===== src/rtl/video_timing_gen.sv =====
// video_timing_gen: raster timing (pixel_clk, async active-low rst -> hpos/vpos/hsync/vsync/de/fsync, frame_cnt when VTG_FRAME_COUNT_EN is defined)
module video_timing_gen #(
  parameter int HRES      = 1280,
  parameter int HFP       = 110,
  parameter int HSYNC     = 40,
  parameter int HBP       = 220,
  parameter int VRES      = 720,
  parameter int VFP       = 5,
  parameter int VSYNC     = 5,
  parameter int VBP       = 20,
  parameter bit HSYNC_POL = 1'b1,
  parameter bit VSYNC_POL = 1'b1
) (
  input  logic               pixel_clk,
  input  logic               rst,
  output logic signed [11:0] hpos,
  output logic signed [11:0] vpos,
  output logic               hsync,
  output logic               vsync,
  output logic               de,
`ifdef VTG_FRAME_COUNT_EN
  output logic        [15:0] frame_cnt,
`endif
  output logic               fsync
);
  localparam int H_TOTAL = HRES + HFP + HSYNC + HBP;
  localparam int V_TOTAL = VRES + VFP + VSYNC + VBP;
  if (H_TOTAL > 2047 || V_TOTAL > 2047) begin : g_total_chk
    $error("video_timing_gen: H_TOTAL/V_TOTAL exceed 2047");
  end
  localparam logic [10:0] H_LAST = 11'(H_TOTAL - 1);
  localparam logic [10:0] V_LAST = 11'(V_TOTAL - 1);
  localparam logic [10:0] H_ACT  = 11'(HRES);
  localparam logic [10:0] V_ACT  = 11'(VRES);
  localparam logic [10:0] HS_BEG = 11'(HRES + HFP);
  localparam logic [10:0] HS_END = 11'(HRES + HFP + HSYNC);
  localparam logic [10:0] VS_BEG = 11'(VRES + VFP);
  localparam logic [10:0] VS_END = 11'(VRES + VFP + VSYNC);
  logic [10:0] h_cnt, v_cnt, h_nxt, v_nxt;
  logic        h_wrap, hs_on, vs_on;
  always_comb begin
    h_wrap = h_cnt == H_LAST;
    h_nxt  = h_wrap ? 11'd0 : h_cnt + 11'd1;
    v_nxt  = !h_wrap ? v_cnt : v_cnt == V_LAST ? 11'd0 : v_cnt + 11'd1;
    hs_on  = h_nxt >= HS_BEG && h_nxt < HS_END;
    vs_on  = v_nxt >= VS_BEG && v_nxt < VS_END;
  end
  always_ff @(posedge pixel_clk or negedge rst) begin
    if (!rst) begin
      h_cnt <= H_LAST;
      v_cnt <= V_LAST;
      hsync <= !HSYNC_POL;
      vsync <= !VSYNC_POL;
      de    <= 1'b0;
      fsync <= 1'b0;
    end else begin
      h_cnt <= h_nxt;
      v_cnt <= v_nxt;
      hsync <= hs_on ? HSYNC_POL : !HSYNC_POL;
      vsync <= vs_on ? VSYNC_POL : !VSYNC_POL;
      de    <= h_nxt < H_ACT && v_nxt < V_ACT;
      fsync <= h_nxt == 11'd0 && v_nxt == V_ACT;
    end
  end
  assign hpos = {1'b0, h_cnt};
  assign vpos = {1'b0, v_cnt};
`ifdef VTG_FRAME_COUNT_EN
  always_ff @(posedge pixel_clk or negedge rst) begin
    if (!rst) frame_cnt <= 16'd0;
    else      frame_cnt <= frame_cnt + 16'(fsync);
  end
`endif
endmodule


===== config.mk =====
export PLATFORM = asap7
export DESIGN_NAME = video_timing_gen
export DESIGN_NICKNAME = d
export VERILOG_FILES = /design/src/rtl/video_timing_gen.sv
export SDC_FILE = /design/constraint.sdc
export NUM_CORES = 1
export LEC_CHECK = 0
export ABC_CLOCK_PERIOD_IN_PS = 290
export BUFFER_PORTS_ARGS = -buffer_cell BUFx2_ASAP7_75t_R
export CELL_PAD_IN_SITES_DETAIL_PLACEMENT = 1
export CELL_PAD_IN_SITES_GLOBAL_PLACEMENT = 1
export CORE_ASPECT_RATIO = 0.7
export CORE_MARGIN = 1
export CORE_UTILIZATION = 40
export CORNER = TC
export CTS_CLUSTER_DIAMETER = 20
export DETAILED_ROUTE_END_ITERATION = 16
export PLACE_DENSITY_LB_ADDON = 0.25
export SLEW_MARGIN = 40
export SYNTH_ARGS = -nofsm -noshare
export SYNTH_HDL_FRONTEND = slang
export SYNTH_SLANG_ARGS = --single-unit

===== constraint.sdc =====
# times in ps, capacitances in fF
create_clock -name pixel_clk -period 290 [get_ports pixel_clk]
set_input_delay 58 -clock pixel_clk [delete_from_list [all_inputs] [get_ports pixel_clk]]
set_output_delay 58 -clock pixel_clk [all_outputs]
set_load 1 [all_outputs]

==> flow_summary.toml <==
[run_status]
status = "finished with violations"
violations = "setup timing"

[sta]
fin_tns_setup_ps = -89.7
finalCritPeriodShare_pct = 110
maxSlewHeadroom_pct = 56.3
slew_viol_final = 0
hold_viol = 0
hold_slack_ps = 16.5
clock_skew_ps = 4.83
period_minus_slack_ps = 318
setup_viol = 5
setup_ws_ps = -27.7
fmax_mhz = 3150
worst_slew_pin_slew_ps = 140
rsz0062_at_grt = "yes"

[yosys]
ys.flop_type = "DFFASRHQNx1"
synth_top_area_share_pct = 43.0
synth_cells = 164
synth_xor_area_share_pct = 9.10
synth_fa_ha_area_share_pct = 0
yosysSeqAreaShare_pct = 43.0
synth_comb_area_leader = "simple AND/OR/NAND/NOR gates"
syn_avg_cell_area_um2 = 0.140
ys_types = 29
synth_seq_cells = 26
synthArstFlopShare_pct = 100
synth_top_cell_by_area = "DFFASRHQNx1"
syn_area_um2 = 22.9
synthSimpleGateAreaFrac_pct = 25.7
synthTopCellsByArea = "DFFASRHQNx1 43%, XNOR2x2 8.4%, INVx1 5.0%"
ys_warn_count = 1
synth-compound-area-share_pct = 13.1

[floorplanning]
die-area_um2 = 92.1
start_util_pct = 40.9
core-area_um2 = 56.0
rows = 23
ios = 30
die_h_um = 8.33
die_x_um = 11.0

[worst_setup_path]
critPathLaunchType = "flip-flop"
critical_path.top_delay_family = "simple AND/OR/NAND/NOR gates"
r2r-end = "fsync$_DFF_PN0_"
path_class = "flip-flop to flip-flop"
cpMaxStageDelayCell = "DFFASRHQNx1"
rrSetupSlack_ps = -28
worstPathArrival_ps = 353
cp-startpoint = "v_cnt[5]$_DFF_PN1_"
worst_ep_required_time_ps = 326
rr_startpoint = "v_cnt[5]$_DFF_PN1_"
crit_cells = 6
endpoint = "fsync$_DFF_PN0_"
critPathMaxStageDelay_ps = 70
reg2regPathDepth = 6
critPathMaxFanout = 5
end_kind = "flip-flop"
path_cells = "OR4x1 > OR5x1 > OR4x2 > AND3x2 > NOR2x2 > AND5x1"
path_buf_inv = 0

[power]
p_total_uw = 122
leakagePower_uw = 0.0349
powerDensity_nw_per_um2 = 3790
irDropWorstVdd_mv = 2.23

[grt]
grt.total_usage_pct = 7.93
gr-total-overflow = 0
grt_pass1_vias = 1862
grt_max_degree = 27
grt_pass1_wl_um = 925

[run]
max-cap-violations = 0

[final_layout]
insertedDiodeCount = 0
syn2layout_area_growth_pct = 40.6
nets = 272
layout-drive-gt1-share_pct = 49.8
fillers = 409
design_area_um2 = 32.2
post-route-util_pct = 57.5

[detailed_routing]
first_pass_iters = 4
routed_wirelength_um = 578
drt_iter0_drc = 38
wl_per_cell_um = 1.83
ant_nets = 0
drc_errors = 0
dr_total_vias = 1935
vias_per_cell = 6.14

[clocking]
path_clk_slew_ps = 45
clock_latency_ps = 53
clock-root-buffer = "BUFx2"
htree_levels = 1
clock_path_buffers = 2
ctsHoldBuffers = 0
cts_tree = "built"
numCtsBuffers = 3
clock_sink_count = 26

[worst_hold_path]
hold_path_class = "input pin to async pin"

[placed_design]
port_buffers = 27
hpwl_um = 461
gp_routability_congestion = 0.577
postPlaceCellArea_um2 = 30.8
[worst min path at each step]
| stage | slack [ps] | cells after the start | startpoint | endpoint |
|---|---|---|---|---|
| 2_1_floorplan | 31 | 0 | rst | h_cnt[0]$_DFF_PN1_ |
| 3_3_place_gp | 70 | 1 | h_cnt[0]$_DFF_PN1_ | h_cnt[0]$_DFF_PN1_ |
| 3_5_place_dp | 72 | 1 | h_cnt[0]$_DFF_PN1_ | h_cnt[0]$_DFF_PN1_ |
| 4_1_cts | 21 | 1 | rst | h_cnt[8]$_DFF_PN0_ |
| 5_1_grt | 22 | 1 | rst | h_cnt[8]$_DFF_PN0_ |
| 6_report | 17 | 1 | rst | h_cnt[8]$_DFF_PN0_ |
[registers in the layout, summed over array words and instances, names as in the netlist]
register / flops
de: 1
fsync: 1
h_cnt: 11
hsync: 1
v_cnt: 11
vsync: 1
[kinds of logic after synthesis]
kind of cell | after synthesis
and+or+nand+nor | 61
buffers and inverters | 36
xor gates and xnor gates | 13
other | 2
AOI/OAI and AO/OA | 26
DFF | 26
[metrics by stage]
step           cells  setup slack [ps]
6_report         315             -27.7
5_1_grt          315             -35.7
4_1_cts          310             -25.1
3_5_place_dp     302             -25.1
3_3_place_gp     302             -20.3
2_1_floorplan    190             -35.0
[cell usage after synthesis (2+ instances only)]
cell         number
AND2x2           10
AND3x1            6
AND4x1            2
AND5x1            3
AO21x1           10
AO31x2            2
BUFx2             7
BUFx6f            2
DFFASRHQNx1      26
INVx1            26
NAND2x1           5
NOR2x1            3
OA211x2           4
OA21x2            4
OAI21x1           4
OR2x2             6
OR3x1             9
OR4x1             9
OR5x1             5
XNOR2x2          12
[per-layer routing]
| layer | GRT usage (%) | routed length [um] |
|---|---|---|
| M2 | 20.0 | 242 |
| M3 | 14.5 | 265 |
| M4 | 2.52 | 56 |
| M5 | 1.70 | 14 |
| M6 | 0 | 0 |
| M7 | 0 | 0 |
[final cells by class]
class	instances	area, um^2	area share, %
flip-flops and latches	26	9.86	30.6
clock buffers	4	0.394	1.22
repair buffers	84	7.01	21.8
tie cells	28	1.22	3.80
multi-input cells	100	11.2	34.7
well taps	46	1.34	4.16
inverters	27	1.21	3.76
[where the power goes]
group	leakage (uW)	switching, uW	internal, uW
logic	0.0305	4.69	0.193
clock network	0.000443	33.2	22.3
registers	0.00393	0	61.7
[repair_timing]
item | in CTS | in global routing
setup buffers | 4 | 5
pin swaps | 21 | 11
gates resized for setup | 2 | 3
cloned | 0 | 0
endpoints found under the hold margin | 0 | 0
endpoints found under the setup margin | 5 | 9
[cell usage in the layout, fill, tap and decap left out, types with 2 or more instances in the layout]
cell type	Yosys	final
AND2x2	10	10
AND3x1	6	5
AND4x1	2	2
AND5x1	3	2
AO21x1	10	10
AO31x2	2	2
BUFx2	7	30
BUFx3	0	56
DFFASRHQNx1	26	26
INVx1	26	25
INVx2	1	2
NAND2x1	5	5
NOR2x1	3	3
OA211x2	4	4
OA21x2	4	4
OAI21x1	4	4
OR2x2	6	6
OR3x1	9	9
OR4x1	9	9
OR5x1	5	4
TIEHIx1	1	26
TIELOx1	1	2
XNOR2x2	12	12
Note: power is estimated with default switching activity, not from simulation.
